[src/rtl/game_pkg.sv]
// Shared game-flow definitions: phase encoding and datapath widths used by the
// sequencer, screen, music and game-update blocks.
package game_pkg;

    localparam int STATE_W = 4;
    localparam int LEVEL_W = 6;
    localparam int TEXT_W  = 10;
    localparam int HP_W    = 21;
    localparam int FRAME_W = 16;

    typedef enum logic [STATE_W-1:0] {
        ST_IDLE  = 4'd0,
        ST_PAUSE = 4'd1,
        ST_PLAY  = 4'd2,
        ST_CLEAR = 4'd3,
        ST_WIN   = 4'd4,
        ST_LOSE  = 4'd5,
        ST_TEXT  = 4'd6
    } game_state_e;

    // Frame counters stick at all-ones rather than wrapping.
    function automatic logic [FRAME_W-1:0] satInc(input logic [FRAME_W-1:0] v);
        return (&v) ? v : v + FRAME_W'(1);
    endfunction

endpackage

[src/rtl/game_sequencer_if.sv]
// Button/HP inputs and phase outputs of the game sequencer, bundled for the
// surrounding screen, music and game-update blocks.
interface game_sequencer_if;
    import game_pkg::*;

    logic                enter;
    logic                pause;
    logic                frame_tick;
    logic [HP_W-1:0]     player_hp;
    logic [HP_W-1:0]     enemy_hp;
    logic [STATE_W-1:0]  state;
    logic [LEVEL_W-1:0]  level;
    logic [TEXT_W-1:0]   text_id;
    logic                load_level;
    logic                run;
    logic [FRAME_W-1:0]  play_frames;

    modport master (
        output enter, pause, frame_tick, player_hp, enemy_hp,
        input  state, level, text_id, load_level, run, play_frames
    );

    modport slave (
        input  enter, pause, frame_tick, player_hp, enemy_hp,
        output state, level, text_id, load_level, run, play_frames
    );

endinterface

[src/rtl/game_sequencer_btn_edge.sv]
// Rising-edge detector for an already debounced button; history resets high so
// a button held through reset must be released before it can fire.
module btn_edge (
    input  logic clk,
    input  logic rst_n,
    input  logic btn,
    output logic rise
);

    logic prevReg;

    always_ff @(posedge clk or negedge rst_n) begin
        if (!rst_n) begin
            prevReg <= 1'b1;
        end else begin
            prevReg <= btn;
        end
    end

    assign rise = btn & ~prevReg;

endmodule

[src/rtl/game_sequencer.sv]
// Game-flow FSM: IDLE -> TEXT pages -> PLAY -> CLEAR/LOSE -> ... -> WIN.
// Define GAME_SEQ_RETRY_EN to let enter in LOSE retry the current level.
module game_sequencer
    import game_pkg::*;
#(
    parameter int MAX_LEVEL    = 5,
    parameter int TEXT_PAGES   = 4,
    parameter int TEXT_TIMEOUT = 0
) (
    input  logic             clk,
    input  logic             rst_n,
    game_sequencer_if.slave  bus
);

    if ((MAX_LEVEL * TEXT_PAGES + TEXT_PAGES - 1) > 1023) begin : gTextIdRange
        $error("game_sequencer: MAX_LEVEL*TEXT_PAGES+TEXT_PAGES-1 exceeds 1023");
    end
    if (TEXT_PAGES < 1 || TEXT_PAGES > 15) begin : gPagesRange
        $error("game_sequencer: TEXT_PAGES must be 1..15");
    end

    localparam logic [LEVEL_W-1:0] LAST_LEVEL = LEVEL_W'(MAX_LEVEL);
    localparam logic [3:0]         LAST_PAGE  = 4'(TEXT_PAGES - 1);
    localparam logic [FRAME_W-1:0] TIMER_LAST = FRAME_W'((TEXT_TIMEOUT == 0) ? 0 : TEXT_TIMEOUT - 1);

    logic enterEdge;
    logic pauseEdge;

    btn_edge uEnterEdge (.clk(clk), .rst_n(rst_n), .btn(bus.enter), .rise(enterEdge));
    btn_edge uPauseEdge (.clk(clk), .rst_n(rst_n), .btn(bus.pause), .rise(pauseEdge));

    logic [STATE_W-1:0] stateReg;
    logic [LEVEL_W-1:0] levelReg;
    logic [3:0]         pageReg;
    logic [FRAME_W-1:0] textTimer;
    logic [FRAME_W-1:0] playFrames;
    logic               armReg;
    logic               runReg;
    logic               loadLevel;

    logic timeoutHit;
    logic textAdvance;
    logic [TEXT_W-1:0] textIdx;

    assign timeoutHit  = (TEXT_TIMEOUT != 0) && bus.frame_tick && (textTimer == TIMER_LAST);
    // A coinciding press and timeout still advance just one page.
    assign textAdvance = enterEdge | timeoutHit;
    assign textIdx     = TEXT_W'(levelReg) * TEXT_W'(TEXT_PAGES) + TEXT_W'(pageReg);

    always_ff @(posedge clk or negedge rst_n) begin
        if (!rst_n) begin
            stateReg   <= ST_IDLE;
            levelReg   <= '0;
            pageReg    <= '0;
            textTimer  <= '0;
            playFrames <= '0;
            armReg     <= 1'b0;
            runReg     <= 1'b0;
            loadLevel  <= 1'b0;
        end else begin
            loadLevel <= 1'b0;
            case (stateReg)
                ST_IDLE: begin
                    if (enterEdge) begin
                        levelReg  <= LEVEL_W'(1);
                        pageReg   <= '0;
                        textTimer <= '0;
                        stateReg  <= ST_TEXT;
                    end
                end
                ST_TEXT: begin
                    if (textAdvance) begin
                        textTimer <= '0;
                        if (pageReg == LAST_PAGE) begin
                            stateReg   <= ST_PLAY;
                            loadLevel  <= 1'b1;
                            runReg     <= 1'b1;
                            playFrames <= '0;
                            armReg     <= 1'b0;
                        end else begin
                            pageReg <= pageReg + 4'd1;
                        end
                    end else if (bus.frame_tick && (TEXT_TIMEOUT != 0)) begin
                        textTimer <= textTimer + FRAME_W'(1);
                    end
                end
                ST_PLAY: begin
                    if (bus.frame_tick) begin
                        playFrames <= satInc(playFrames);
                    end
                    // First tick after entry only arms, giving the datapath a frame to reload HP.
                    if (pauseEdge) begin
                        stateReg <= ST_PAUSE;
                        runReg   <= 1'b0;
                    end else if (bus.frame_tick) begin
                        if (!armReg) begin
                            armReg <= 1'b1;
                        end else if (bus.player_hp == '0) begin
                            stateReg <= ST_LOSE;
                            runReg   <= 1'b0;
                        end else if (bus.enemy_hp == '0) begin
                            stateReg <= ST_CLEAR;
                            runReg   <= 1'b0;
                        end
                    end
                end
                ST_PAUSE: begin
                    if (pauseEdge) begin
                        stateReg <= ST_PLAY;
                        runReg   <= 1'b1;
                    end
                end
                ST_CLEAR: begin
                    if (enterEdge) begin
                        if (levelReg == LAST_LEVEL) begin
                            stateReg <= ST_WIN;
                        end else begin
                            levelReg  <= levelReg + LEVEL_W'(1);
                            pageReg   <= '0;
                            textTimer <= '0;
                            stateReg  <= ST_TEXT;
                        end
                    end
                end
                ST_WIN: begin
                    if (enterEdge) begin
                        levelReg <= '0;
                        pageReg  <= '0;
                        stateReg <= ST_IDLE;
                    end
                end
                ST_LOSE: begin
`ifdef GAME_SEQ_RETRY_EN
                    if (enterEdge) begin
                        stateReg   <= ST_PLAY;
                        loadLevel  <= 1'b1;
                        runReg     <= 1'b1;
                        playFrames <= '0;
                        armReg     <= 1'b0;
                    end else if (pauseEdge) begin
                        levelReg <= '0;
                        pageReg  <= '0;
                        stateReg <= ST_IDLE;
                    end
`else
                    if (enterEdge) begin
                        levelReg <= '0;
                        pageReg  <= '0;
                        stateReg <= ST_IDLE;
                    end
`endif
                end
                default: begin
                    stateReg <= ST_IDLE;
                    levelReg <= '0;
                    pageReg  <= '0;
                    runReg   <= 1'b0;
                    armReg   <= 1'b0;
                end
            endcase
        end
    end

    assign bus.state       = stateReg;
    assign bus.level       = levelReg;
    assign bus.text_id     = (stateReg == ST_IDLE) ? '0 : textIdx;
    assign bus.load_level  = loadLevel;
    assign bus.run         = runReg;
    assign bus.play_frames = playFrames;

endmodule

[src/flat_wrapper.sv]
// flat-port wrapper written by rule: the top's interface ports become plain ports
module game_sequencer_flat import game_pkg::*;
#(
    parameter int MAX_LEVEL    = 5,
    parameter int TEXT_PAGES   = 4,
    parameter int TEXT_TIMEOUT = 0
)
  (clk, rst_n, bus_enter, bus_pause, bus_frame_tick, bus_player_hp, bus_enemy_hp, bus_state, bus_level, bus_text_id, bus_load_level, bus_run, bus_play_frames);
  game_sequencer_if bus_i ();
  input  logic clk;
  input  logic rst_n;
  input wire logic [$bits(bus_i.enter)-1:0] bus_enter;
  input wire logic [$bits(bus_i.pause)-1:0] bus_pause;
  input wire logic [$bits(bus_i.frame_tick)-1:0] bus_frame_tick;
  input wire logic [$bits(bus_i.player_hp)-1:0] bus_player_hp;
  input wire logic [$bits(bus_i.enemy_hp)-1:0] bus_enemy_hp;
  output wire logic [$bits(bus_i.state)-1:0] bus_state;
  output wire logic [$bits(bus_i.level)-1:0] bus_level;
  output wire logic [$bits(bus_i.text_id)-1:0] bus_text_id;
  output wire logic [$bits(bus_i.load_level)-1:0] bus_load_level;
  output wire logic [$bits(bus_i.run)-1:0] bus_run;
  output wire logic [$bits(bus_i.play_frames)-1:0] bus_play_frames;
  assign bus_i.enter = bus_enter;
  assign bus_i.pause = bus_pause;
  assign bus_i.frame_tick = bus_frame_tick;
  assign bus_i.player_hp = bus_player_hp;
  assign bus_i.enemy_hp = bus_enemy_hp;
  assign bus_state = bus_i.state;
  assign bus_level = bus_i.level;
  assign bus_text_id = bus_i.text_id;
  assign bus_load_level = bus_i.load_level;
  assign bus_run = bus_i.run;
  assign bus_play_frames = bus_i.play_frames;
  game_sequencer #(.MAX_LEVEL(MAX_LEVEL), .TEXT_PAGES(TEXT_PAGES), .TEXT_TIMEOUT(TEXT_TIMEOUT)) u_core (.clk(clk), .rst_n(rst_n), .bus(bus_i));
endmodule
[config.mk]
export PLATFORM = asap7
export DESIGN_NAME = game_sequencer_flat
export DESIGN_NICKNAME = d
export VERILOG_FILES = /design/src/rtl/game_pkg.sv /design/src/rtl/game_sequencer_if.sv /design/src/rtl/game_sequencer_btn_edge.sv /design/src/rtl/game_sequencer.sv /design/src/flat_wrapper.sv
export SDC_FILE = /design/constraint.sdc
export NUM_CORES = 1
export LEC_CHECK = 0
export BUFFER_PORTS_ARGS = -buffer_cell BUFx4_ASAP7_75t_R
export CORE_MARGIN = 2
export CORE_UTILIZATION = 48
export CORNER = TC
export CTS_BUF_LIST = BUFx8_ASAP7_75t_R BUFx16f_ASAP7_75t_R
export CTS_CLUSTER_SIZE = 30
export DETAILED_ROUTE_END_ITERATION = 16
export HOLD_SLACK_MARGIN = 6.0
export PLACE_DENSITY = 0.79
export SYNTH_ARGS = -nofsm -noshare
export SYNTH_HDL_FRONTEND = slang
export SYNTH_SLANG_ARGS = --single-unit
export TNS_END_PERCENT = 5
[constraint.sdc]
# times in ps, capacitances in fF
create_clock -name clk -period 315 [get_ports clk]
set_input_delay 31.5 -clock clk [delete_from_list [all_inputs] [get_ports clk]]
set_output_delay 31.5 -clock clk [all_outputs]
set_load 1 [all_outputs]
==> results, run 1 <==
- The flow ran to the end, but the final reports show violations.
- The checks that failed: setup timing.
- After synthesis, flip-flops and latches occupy 36.65% of the total area.
- In this run the critical register-to-register path is launched from u_core.bus.play_frames[3]$_DFFE_PN0P_.
- The detailed-route via count is 3,136.
- After synthesis, the share of flip-flops with an asynchronous set or reset is 100.0%.
- STA puts the critical path data required time at around 280 ps.
- The initial utilization of the core area, before any placement, comes to 49.56%.
- The number of antenna diodes in the final layout is 0.
- The adder and majority cell fraction of the synthesized area is less than 1%.
- The worst setup path is launched from a flop.
- The most common cell after layout, fill and taps aside is BUFx4_ASAP7_75t_R.
- The post-synthesis compound-gate area fraction is 22.64%.
- The total global-route track usage is 6.640%.
- The global-route wire length before repair is 1436 µm.
- TritonCTS built the clock tree.
- Cells with a size suffix above 1 make up 42.02% of the layout.
- The gate count after technology mapping is 284.
- Clock skew on the completed layout was measured at 1.952 ps.
- The top achievable clock speed is 2.969 GHz.
- The finished layout holds 488 standard cells, fillers aside.
- Entering global routing, the biggest net connects 35 pins.
- After detailed routing, the number of remaining DRC violations is 0.
- The number of detailed-route iterations in the first pass is 4.
- The setup slack of the most critical reg-to-reg path is 14 ps.
- The number of filler instances in the final layout is 397.
- The number of sinks on the clock net is 34.
- The path class of the tightest hold or removal check is input pin to asynchronous set/reset pin.
- STA puts the critical path data arrival time at 305 ps.
- After detailed routing, the average wire length per cell comes to 1.801 µm.
- The area of the core is ~71 µm².
- The weighted congestion at the end of routability-driven global placement is 0.5574.
- The highest net fanout along the worst path is 3.
- The later pin in the worst-skew pair is clocked with a latency of 46 ps.
- After synthesis, the largest family of logic cells by area is simple AND/OR/NAND/NOR gates.
- In the finished design, the share of the clock period the worst path needs comes to 106.9%.
- The clock transition time at the flip-flop clock pins of the worst setup and hold paths is 14 ps.
- In this run the number of H-tree levels came out at 2.
- In the final layout, flip-flops and latches occupy ~13 µm².
- Setup repair after global routing could not meet its margin everywhere.
- The final standard cell utilization of the core is a little over two thirds.
- The worst slew slack as a fraction of its limit is approximately two thirds.
- In this run the count of I/O pins placed on the die edge is 85.
- The number of buffer cells added on primary ports is 82.
- The number of global-route vias before repair is 3,078.
- The initialized floorplan defines 31 standard-cell rows.
- The critical path in this run is classified as flop to output port.
- The post-synthesis simple-gate area fraction is 30.64%.
- The area of the mapped netlist is 35.17 µm².
- The most used flip-flop cell after synthesis is DFFASRHQNx1_ASAP7_75t_R.
- The worst hold slack is 8.113 ps.
- The power density of the placed cells is 14,950 mW/mm².
- In this run the cell area measured after placement is 47.92 µm².
- The total of max-cap violations is 0.
- Detailed placement finished with a half-perimeter wire length of 729.5 µm.
- The number of max-slew violations in the final report is 0.
- The number of placed cells counting well taps is ~480.
- After global routing the overflow that remains totals 0.
- The finished cells cover ~50 µm².
- Before CTS, the worst setup slack after placement is ~9.0 ps.
- The number of clock buffers inserted by TritonCTS is 5.
- The total die area is 157.7 µm².
- The top cell types in the final layout, fill and taps aside, are BUFx4_ASAP7_75t_R, INVx1_ASAP7_75t_R, DFFASRHQNx1_ASAP7_75t_R, TIEHIx1_ASAP7_75t_R, AO21x1_ASAP7_75t_R.
- For this run, the post-layout net count is 475.
- Dividing the detail-routed via count by the number of cells gives 6.426.
- The synthesized flop and latch total is 34.
- In this run the vertical extent of the chip is roughly 13 µm.
- The number of nets still failing antenna checks after routing is 0.
- The routed wire length is roughly 880 µm.
- The parity-gate share of the synthesized area counting xor and xnor cells is between 1 and 1.5%.
- For this run, the number of Yosys warnings is 1.
- The final setup violation count is 3.
- The peak ir drop on the vdd network is 3.944 mV.
- The number of distinct standard cells referenced by the synthesized netlist is 32.
- The final critical delay including setup and external delays is 336.9 ps.
- The final worst setup slack is -21.87 ps.
- Measured in cells, the most critical reg-to-reg path has a length of 7.
- The number of buffers on the longest clock path is 2.
- The multi-input gate area in the final layout is 19.49 µm².
- The root buffer cell is BUFx8_ASAP7_75t_R.
- In this run the horizontal extent of the chip is 12.56 µm.
- The transition at the pin with the smallest max-transition slack is 102.2 ps.
- The average cell area after synthesis is ~0.12 µm².
- The endpoint class of the critical path is an output port.
- The area growth from synthesis to layout is 41.25%.
- The static leakage is approximately 45 nW.
- The worst setup path startpoint is u_core.pageReg[2]$_DFFE_PN0P_.
- The count of routing violations after the opening detailed-route iteration is 83.
- The hold violation total from the final report was 0.
- In this run the critical register-to-register path is captured at u_core.bus.play_frames[4]$_DFFE_PN0P_.
-- cells in the mapped netlist (11+ instances only) --
| master | number | area, µm² |
|---|---|---|
| NOR2x1_ASAP7_75t_R | 12 | 1.050 |
| OR2x2_ASAP7_75t_R | 12 | 1.050 |
| AND3x1_ASAP7_75t_R | 17 | 1.487 |
| OR4x1_ASAP7_75t_R | 16 | 1.633 |
| DFFASRHQNx1_ASAP7_75t_R | 34 | 12.89 |
| OA21x2_ASAP7_75t_R | 20 | 2.041 |
| OAI21x1_ASAP7_75t_R | 11 | 1.283 |
| NAND2x1_ASAP7_75t_R | 13 | 1.137 |
| OR3x1_ASAP7_75t_R | 19 | 1.662 |
| INVx1_ASAP7_75t_R | 39 | 1.706 |
| AO21x1_ASAP7_75t_R | 32 | 2.799 |
-- cell type report --
type	instances	area share, %
Inverter	39	3.434
Sequential cell	34	25.95
Multi-Input combinational cell	198	39.24
Tap cell	62	3.640
Tie cell	36	3.170
Timing Repair Buffer	113	22.45
Clock buffer	6	2.113
-- timing repair --
item / in CTS / in global routing
pin swaps: 5 / 2
resized for setup: 4 / 1
endpoints found under the setup margin: 3 / 6
hold buffers: 3 / 0
setup buffers: 3 / 1
endpoints found under the hold margin: 34 / 0
-- report_power, final --
part           internal [mW]  leakage (nW)  total, mW  switching [mW]
Clock                 0.0645          1.43      0.106          0.0412
Sequential             0.149          5.24      0.183          0.0335
Combinational          0.242          38.7      0.454           0.212
-- critical path, stage by stage (launching register included) --
cell	delay, ps
DFFASRHQNx1_ASAP7_75t_R	60
OR2x2_ASAP7_75t_R	29
FAx1_ASAP7_75t_R	29
INVx1_ASAP7_75t_R	14
OR3x1_ASAP7_75t_R	33
OR2x2_ASAP7_75t_R	29
XNOR2x2_ASAP7_75t_R	30
AND2x4_ASAP7_75t_R	19
BUFx6f_ASAP7_75t_R	15
-- kinds of logic after synthesis --
group	count (synthesis)
and+or+nand+nor	115
AOI/OAI and AO/OA	79
DFF	34
buffers and inverters	50
other	2
xor gates and xnor gates	3
adders and majority gates	1
-- routing by layer --
| layer | global-route usage (%) | vias up | wire [µm] |
|---|---|---|---|
| M4 | 5.150 | 35 | 142 |
| M6 | 0 | 0 | 0 |
| M7 | 0 | - | 0 |
| M2 | 12.51 | 1662 | 284 |
| M5 | 1.458 | 0 | 31 |
| M1 | - | 1237 | - |
| M3 | 13.34 | 202 | 419 |
-- sequential cells by signal (all words and copies together), names as in the netlist --
register,cells
u_core.armReg,1
u_core.bus.level,6
u_core.bus.load_level,1
u_core.bus.play_frames,16
u_core.bus.run,1
u_core.bus.state,3
u_core.pageReg,4
u_core.uEnterEdge.prevReg,1
u_core.uPauseEdge.prevReg,1
-- worst max path at each step --
stage / cells past startpoint / to / slack, ps
final: 8 / bus_text_id[7] / -22
after floorplan: 7 / u_core.bus.play_frames[5]$_DFFE_PN0P_ / -2
after global placement: 7 / u_core.pageReg[2]$_DFFE_PN0P_ / 13
after detailed placement: 7 / u_core.pageReg[2]$_DFFE_PN0P_ / 9
after global routing: 8 / bus_text_id[7] / -28
after CTS: 8 / bus_text_id[7] / -20
-- metrics by stage --
stage / power, mW / TNS (ps)
final: 0.7427 / -47.15
after global placement: 0.6334 / 0
after detailed placement: 0.6380 / 0
after global routing: 0.7746 / -68.28
after CTS: 0.7452 / -42.04
after floorplan: 0.5011 / -7.963
(Power assumes the default switching activity.)
==> run 2: changes to the inputs <==
--- a/config.mk
+++ b/config.mk
@@ -6,14 +6,16 @@
 export NUM_CORES = 1
 export LEC_CHECK = 0
 export BUFFER_PORTS_ARGS = -buffer_cell BUFx4_ASAP7_75t_R
+export CELL_PAD_IN_SITES_DETAIL_PLACEMENT = 1
+export CELL_PAD_IN_SITES_GLOBAL_PLACEMENT = 1
 export CORE_MARGIN = 2
-export CORE_UTILIZATION = 48
+export CORE_UTILIZATION = 36
 export CORNER = TC
 export CTS_BUF_LIST = BUFx8_ASAP7_75t_R BUFx16f_ASAP7_75t_R
 export CTS_CLUSTER_SIZE = 30
 export DETAILED_ROUTE_END_ITERATION = 16
 export HOLD_SLACK_MARGIN = 6.0
-export PLACE_DENSITY = 0.79
+export PLACE_DENSITY_LB_ADDON = 0.1
 export SYNTH_ARGS = -nofsm -noshare
 export SYNTH_HDL_FRONTEND = slang
 export SYNTH_SLANG_ARGS = --single-unit
==> results, run 2 (synthesis results as in run 1) <==
- The weighted congestion at the end of routability-driven global placement came to 0.5650 (+1.4%).
- The detailed-route via count is 3,169 (+1.1%).
- The final setup violation count was 3 (unchanged).
- The number of cell rows is 36 (+16%).
- The clock transition time at the flip-flop clock pins of the worst setup and hold paths is 15 ps (+2 ps).
- The number of max-slew violations in the final report was 0 (unchanged).
- The number of placed cells counting well taps is 490 (+3.2%).
- The final critical delay including setup and external delays was 337.6 ps (+0.7133 ps).
- The clock share of power is 14.9% (+0.7 points).
- The net load switching power is 0.2972 mW (+3.6%).
- The startpoint class of the critical path is a flop.
- The pin count of the biggest net entering global routing was 35 (unchanged).
- The initial core utilization was 36.81% (-13 points).
- The total global-route track usage is 6.428% (-0.21 points).
- The worst slew slack as a fraction of its limit is 70.31% (+2.3 points).
- The most common cell after layout, fill and taps aside is BUFx4_ASAP7_75t_R.
- The number of levels the H-tree was split into is 2 (unchanged).
- The count of routing violations after the opening detailed-route iteration is 45 (-46%).
- The top achievable clock speed is 2.962 GHz (-0.21%).
- The final worst setup slack came to -22.58 ps (-0.7133 ps).
- The number of filler instances in the final layout was 721 (+82%).
- The top-level I/O count came to 85 (unchanged).
- In the layout the commonest cells are BUFx4_ASAP7_75t_R, INVx1_ASAP7_75t_R, DFFASRHQNx1_ASAP7_75t_R, TIEHIx1_ASAP7_75t_R, AO21x1_ASAP7_75t_R.
- The total chip power was 0.7604 mW (+2.4%).
- The number of nets still failing antenna checks after routing is 0 (unchanged).
- The number of detailed-route iterations in the first pass came to 2 (-2).
- The peak ir drop on the vdd network is 3.903 mV (-1.0%).
- The transition at the pin with the smallest max-transition slack is 95.01 ps (-7.201 ps).
- The final instance count without filler cells is 502 (+2.9%).
- The run finished, with violations left.
- The number of buffers on the longest clock path came to 2 (unchanged).
- The worst path arrival time is 306 ps (about the same).
- The height of the chip is 13.88 µm (+11%).
- The cell area after placement was 48.65 µm² (+1.5%).
- The area of the core is 95.53 µm² (+35%).
- The final standard cell utilization of the core was 52.58% (-17 points).
- The die width is 13.88 µm (+11%).
- The tree is rooted in a BUFx8_ASAP7_75t_R.
- The global-route wire length before repair came to 1627 µm (+13%).
- The pre-CTS setup slack is 3.920 ps (-5.077 ps).
- The post-route standard cell area excluding fillers came to 50.23 µm² (+1.1%).
- The clock latency reported for the late side of the worst-skew pair was 47 ps (about the same).
- The number of nets at the end of the flow is 477 (+0.42%).
- The flip-flop count of the largest register after layout is 16 (unchanged).
- The hold violation total from the final report is 0 (unchanged).
- The flip-flop and latch area is 12.89 µm² (unchanged).
- The total of max-cap violations is 0 (unchanged).
- The required time reported for the critical path endpoint is 284 ps (about the same).
- The detailed-route vias per instance is 6.313 (-1.8%).
- The switching power as a share of total power is 39.09% (+0.46 points).
- The multi-input gate area in the final layout came to 19.48 µm² (about the same).
- The highest net fanout along the worst path came to 3 (unchanged).
- The estimated wirelength of the detail-placed design is 840.7 µm (+15%).
- The count of inserted antenna diode cells came to 0 (unchanged).
- The part of the power in registers is 24.0% (-0.6 points).
- The routed wire length is 1016 µm (+16%).
- The number of clock buffers inserted by TritonCTS is 5 (unchanged).
- The total die area was 192.7 µm² (+22%).
- The average detailed-routed wire length per instance was 2.024 µm (+12%).
- The clock tree from TritonCTS is done.
- The count of unresolved DRC violations after routing is 0 (unchanged).
- The area added between synthesis and finish is 42.83%.
- The cell internal power dissipation is 0.4631 mW (+1.6%).
- The endpoint class of the critical path is an output port.
- The number of buffer cells added on primary ports was 82 (unchanged).
- The setup skew after layout is 2.222 ps (+0.2698 ps).
- The proportion of layout cells with a drive suffix above 1 is 42.09% (+0.074 points).
- The power density of the placed cells is 15,140 mW/mm² (+1.2%).
- The type of the worst setup path is flop to output port.
- The post-route fraction of the period consumed by the critical path is 107.2% (+0.23 points).
- Setup repair after global routing could not meet its margin everywhere.
- The number of global-route vias before repair is 3,233 (+5.0%).
- The static leakage came to 45.56 nW (+0.46%).
- The combinational power share was 61.1% (about the same).
- The final global-route overflow total is 0 (unchanged).
- The worst hold slack was 10.84 ps (+2.725 ps).
- The type of the worst min-delay path is input pin to flop.
- The final reports fail on setup timing.
- The final total negative setup slack is -50.05 ps (-2.899 ps).
- The number of sinks on the clock net came to 34 (unchanged).
run 2: worst paths after layout:
check	startpoint	end	slack (ps)	depth (start not counted)
max	u_core.pageReg[2]$_DFFE_PN0P_	bus_text_id[7]	-23	8
min	bus_pause	u_core.uPauseEdge.prevReg$_DFF_PN1_	11	2
min reg2reg	u_core.bus.play_frames[14]$_DFFE_PN0P_	u_core.bus.play_frames[14]$_DFFE_PN0P_	65	1
min in group asynchronous	rst_n	u_core.bus.play_frames[4]$_DFFE_PN0P_	12	2
max reg2reg	u_core.bus.play_frames[5]$_DFFE_PN0P_	u_core.bus.play_frames[1]$_DFFE_PN0P_	6	7
max in group asynchronous	rst_n	u_core.uEnterEdge.prevReg$_DFF_PN1_	248	2
run 2: cell type report:
type	count	share of cell area, %
clock inverters	2	0.2032
well taps	72	4.180
clock buffers	6	2.090
flip-flops and latches	34	25.66
repair buffers	115	22.55
tie cells	36	3.135
inverters	39	3.396
multi-input cells	198	38.78
run 2: repair_timing:
item | CTS | global route
setup buffers | 1 | 0
gates resized for setup | 4 | 0
endpoints found under the setup margin | 3 | 13
endpoints found under the hold margin | 34 | 0
cloned | 0 | 0
pin swaps | 5 | 6
hold buffers | 3 | 0
run 2: critical path, cell delays in order (launching register included):
cell                     delay, ps
DFFASRHQNx1_ASAP7_75t_R         60
OR2x2_ASAP7_75t_R               30
FAx1_ASAP7_75t_R                28
INVx1_ASAP7_75t_R               14
OR3x1_ASAP7_75t_R               32
OR2x2_ASAP7_75t_R               29
XNOR2x2_ASAP7_75t_R             31
AND2x4_ASAP7_75t_R              19
BUFx6f_ASAP7_75t_R              14
run 2: power groups by stage:
stage / clock network [mW] / registers, mW / logic [mW]
3_5_place_dp: 0 / 0.185 / 0.466
6_report: 0.113 / 0.183 / 0.464
4_1_cts: 0.115 / 0.183 / 0.469
3_3_place_gp: 0 / 0.185 / 0.462
5_1_grt: 0.120 / 0.186 / 0.491
2_1_floorplan: 0 / 0.186 / 0.315
run 2: layer usage:
| metal | track usage, % | wire (µm) |
|---|---|---|
| M4 | 5.341 | 160 |
| M6 | 0 | 0 |
| M3 | 13.19 | 491 |
| M5 | 1.123 | 25 |
| M2 | 11.78 | 340 |
| M7 | 0 | 0 |
==> run 3: changes to the inputs <==
--- a/config.mk
+++ b/config.mk
@@ -9,7 +9,7 @@
 export CELL_PAD_IN_SITES_DETAIL_PLACEMENT = 1
 export CELL_PAD_IN_SITES_GLOBAL_PLACEMENT = 1
 export CORE_MARGIN = 2
-export CORE_UTILIZATION = 36
+export CORE_UTILIZATION = 40
 export CORNER = TC
 export CTS_BUF_LIST = BUFx8_ASAP7_75t_R BUFx16f_ASAP7_75t_R
 export CTS_CLUSTER_SIZE = 30
==> constraint.sdc (replaced) <==
# times in ps, capacitances in fF
create_clock -name clk -period 330 [get_ports clk]
set_input_delay 33 -clock clk [delete_from_list [all_inputs] [get_ports clk]]
set_output_delay 33 -clock clk [all_outputs]
set_load 1 [all_outputs]
==> results, run 3 (synthesis results as in run 1) <==
- Timing would allow up to 2.939 GHz.
- The detailed-route vias per instance was 6.432 (+1.9%).
- The flip-flop count of the largest register after layout came to 16 (unchanged).
- The area added between synthesis and finish is 41.50%.
- The post-route fraction of the period consumed by the critical path is 103.1%.
- The number of buffers and inverters on the critical path is 2 (unchanged).
- The number of max-slew violations in the final report is 0 (unchanged).
- The flow ran to the end, but the final reports show violations.
- The M3 track demand over resource in global routing is 13.88% (+0.68 points).
- The count of inserted antenna diode cells came to 0 (unchanged).
- The global-route wire length before repair came to 1575 µm (-3.2%).
- The top-level I/O count is 85 (unchanged).
- In the layout the commonest cells are BUFx4_ASAP7_75t_R, INVx1_ASAP7_75t_R, DFFASRHQNx1_ASAP7_75t_R, TIEHIx1_ASAP7_75t_R, AO21x1_ASAP7_75t_R.
- The final worst setup slack is -10.25 ps (+12.34 ps).
- The initial core utilization is 41.24% (+4.4 points).
- The checks that failed: setup timing.
- The power density of the placed cells is 14,520 mW/mm² (-4.1%).
- The signal on the critical path passes through OR2x2, FAx1, INVx1, OR3x1, OR2x2, XNOR2x2, AND2x4, BUFx6f.
- The static leakage is 44.83 nW (-1.6%).
- The highest net fanout along the worst path is 3 (unchanged).
- The transition at the pin with the smallest max-transition slack is 90.73 ps (-4.283 ps).
- The worst setup path is of the flop to output port kind.
- The number of cell rows came to 34 (-5.6%).
- The M4 usage in global routing is 4.764% (-0.58 points).
- The weighted congestion at the end of routability-driven global placement is 0.5582 (-1.2%).
- The routed wire length was 996 µm (-2.0%).
- The proportion of layout cells with a drive suffix above 1 is 41.88% (-0.21 points).
- The multi-input gate area in the final layout was 19.49 µm² (about the same).
- The hold violation total from the final report came to 0 (unchanged).
- The setup skew after layout is 2.477 ps (+0.2557 ps).
- The die width was 13.38 µm (-3.7%).
- The kind of cell with the highest combined delay on the critical path is simple AND/OR/NAND/NOR gates.
- The total of max-cap violations came to 0 (unchanged).
- The depth of the critical timing path with buffers and inverters included came to 8 (unchanged).
- The height of the chip came to 13.38 µm (-3.7%).
- The count of unresolved DRC violations after routing is 0 (unchanged).
- The peak ir drop on the vdd network was 4.082 mV (+4.6%).
- The number of buffer cells added on primary ports is 82 (unchanged).
- The root buffer cell is BUFx8_ASAP7_75t_R.
- In this run the most used layer during global routing was M3.
- The number of buffers on the longest clock path is 2 (unchanged).
- The final instance count without filler cells came to 493 (-1.8%).
- The cell area after placement is 48.10 µm² (-1.1%).
- The total global-route track usage was 6.728% (+0.30 points).
- The required time reported for the critical path endpoint is 297 ps (+14 ps).
- The min-delay analysis places its worst path in the category input pin to flop.
- The count of routing violations after the opening detailed-route iteration is 52 (+16%).
- On the critical path, the stage with the largest delay is an instance of DFFASRHQNx1_ASAP7_75t_R.
- The number of filler instances in the final layout is 689 (-4.4%).
- The depth of the worst register-to-register path is 7 (unchanged).
- The final critical delay including setup and external delays is 340.2 ps.
- The depth of the worst hold-timing path was 2 (unchanged).
- The most common cell after layout, fill and taps aside is BUFx4_ASAP7_75t_R.
- The clock transition time at the flip-flop clock pins of the worst setup and hold paths is 15 ps (about the same).
- The area of the core is 85.26 µm² (-11%).
- The number of detailed-route iterations in the first pass is 2 (unchanged).
- The number of global-route vias before repair is 3,158 (-2.3%).
- The cell repeated most along the worst path is OR2x2_ASAP7_75t_R.
- Setup repair after global routing could not meet its margin everywhere.
- The pin count of the biggest net entering global routing is 35 (unchanged).
- The estimated wirelength of the detail-placed design is 825.9 µm (-1.8%).
- The final global-route overflow total was 0 (unchanged).
- The average detailed-routed wire length per instance is 2.020 µm (-0.18%).
- The detailed-route via count is 3,171 (+0.063%).
- The worst slew slack as a fraction of its limit is 71.65% (+1.3 points).
- The clock tree from TritonCTS is done.
- The number of levels the H-tree was split into is 2 (unchanged).
- The endpoint class of the critical path is an output port.
- The number of nets at the end of the flow is 474 (-0.63%).
- The worst path arrival time came to 307 ps (about the same).
- The number of clock buffers inserted by TritonCTS came to 5 (unchanged).
- The number of nets still failing antenna checks after routing is 0 (unchanged).
- The M2 routing resource usage after global routing is 12.30% (+0.52 points).
- The post-route standard cell area excluding fillers is 49.76 µm² (-0.93%).
- The total die area is 178.9 µm² (-7.2%).
- The number of placed cells counting well taps is 481 (-1.8%).
- The critical path's largest stage delay is 61 ps (about the same).
- The clock latency reported for the late side of the worst-skew pair is 47 ps (about the same).
- The final setup violation count is 2 (-1).
- The number of sinks on the clock net came to 34 (unchanged).
- The flip-flop and latch area is 12.89 µm² (unchanged).
- The worst setup path is launched from a flop.
## run 3: where the power goes
group          total, mW  internal (mW)  switching [mW]  leakage (nW)
combinational      0.446          0.238           0.208          38.2
sequential         0.174          0.142          0.0320          5.24
clock              0.102         0.0616          0.0408          1.43
total              0.723          0.442           0.281          44.8
## run 3: timing repair
item	4_1_cts	5_1_grt
resized for setup	4	1
hold endpoints to repair	34	0
setup buffers	3	0
hold buffers	3	0
pin swaps	5	6
cloned	0	0
setup endpoints to repair	3	8
## run 3: layout make-up
type | count | share of cell area, %
tap | 68 | 3.985
multi-input combinational | 198 | 39.17
clock buffer | 6 | 2.110
sequential | 34 | 25.90
inverter | 39 | 3.428
timing repair buffer | 112 | 22.24
tie | 36 | 3.164
## run 3: worst paths after layout
check	start	to	slack [ps]
worst max-delay path	u_core.bus.level[0]$_DFFE_PN0P_	bus_text_id[7]	-10
worst min-delay path	bus_pause	u_core.uPauseEdge.prevReg$_DFF_PN1_	13
worst max register to register	u_core.bus.play_frames[4]$_DFFE_PN0P_	u_core.bus.play_frames[2]$_DFFE_PN0P_	7
worst min register to register	u_core.bus.play_frames[14]$_DFFE_PN0P_	u_core.bus.play_frames[14]$_DFFE_PN0P_	64
max in group asynchronous	rst_n	u_core.uEnterEdge.prevReg$_DFF_PN1_	263
min in group asynchronous	rst_n	u_core.bus.play_frames[5]$_DFFE_PN0P_	14
## run 3: layer usage
metal	up-vias	routed length, µm
M3	181	490
M4	49	139
M2	1706	327
M7	-	0
M6	0	0
M5	0	39
M1	1235	-
## run 3: through the flow
stage | setup WS, ps | utilization [%] | hold WS (ps) | setup TNS (ps) | power, mW
after floorplan | 10.42 | - | 6.332 | 0 | 0.4782
after global placement | 17.38 | 56.41 | 46.66 | 0 | 0.6120
after detailed placement | 11.92 | 56.41 | 46.58 | 0 | 0.6188
after CTS | -10.16 | 58.34 | 12.73 | -18.51 | 0.7253
after global routing | -16.64 | 58.36 | 11.46 | -38.35 | 0.7527
final | -10.25 | 58.36 | 12.95 | -18.81 | 0.7225
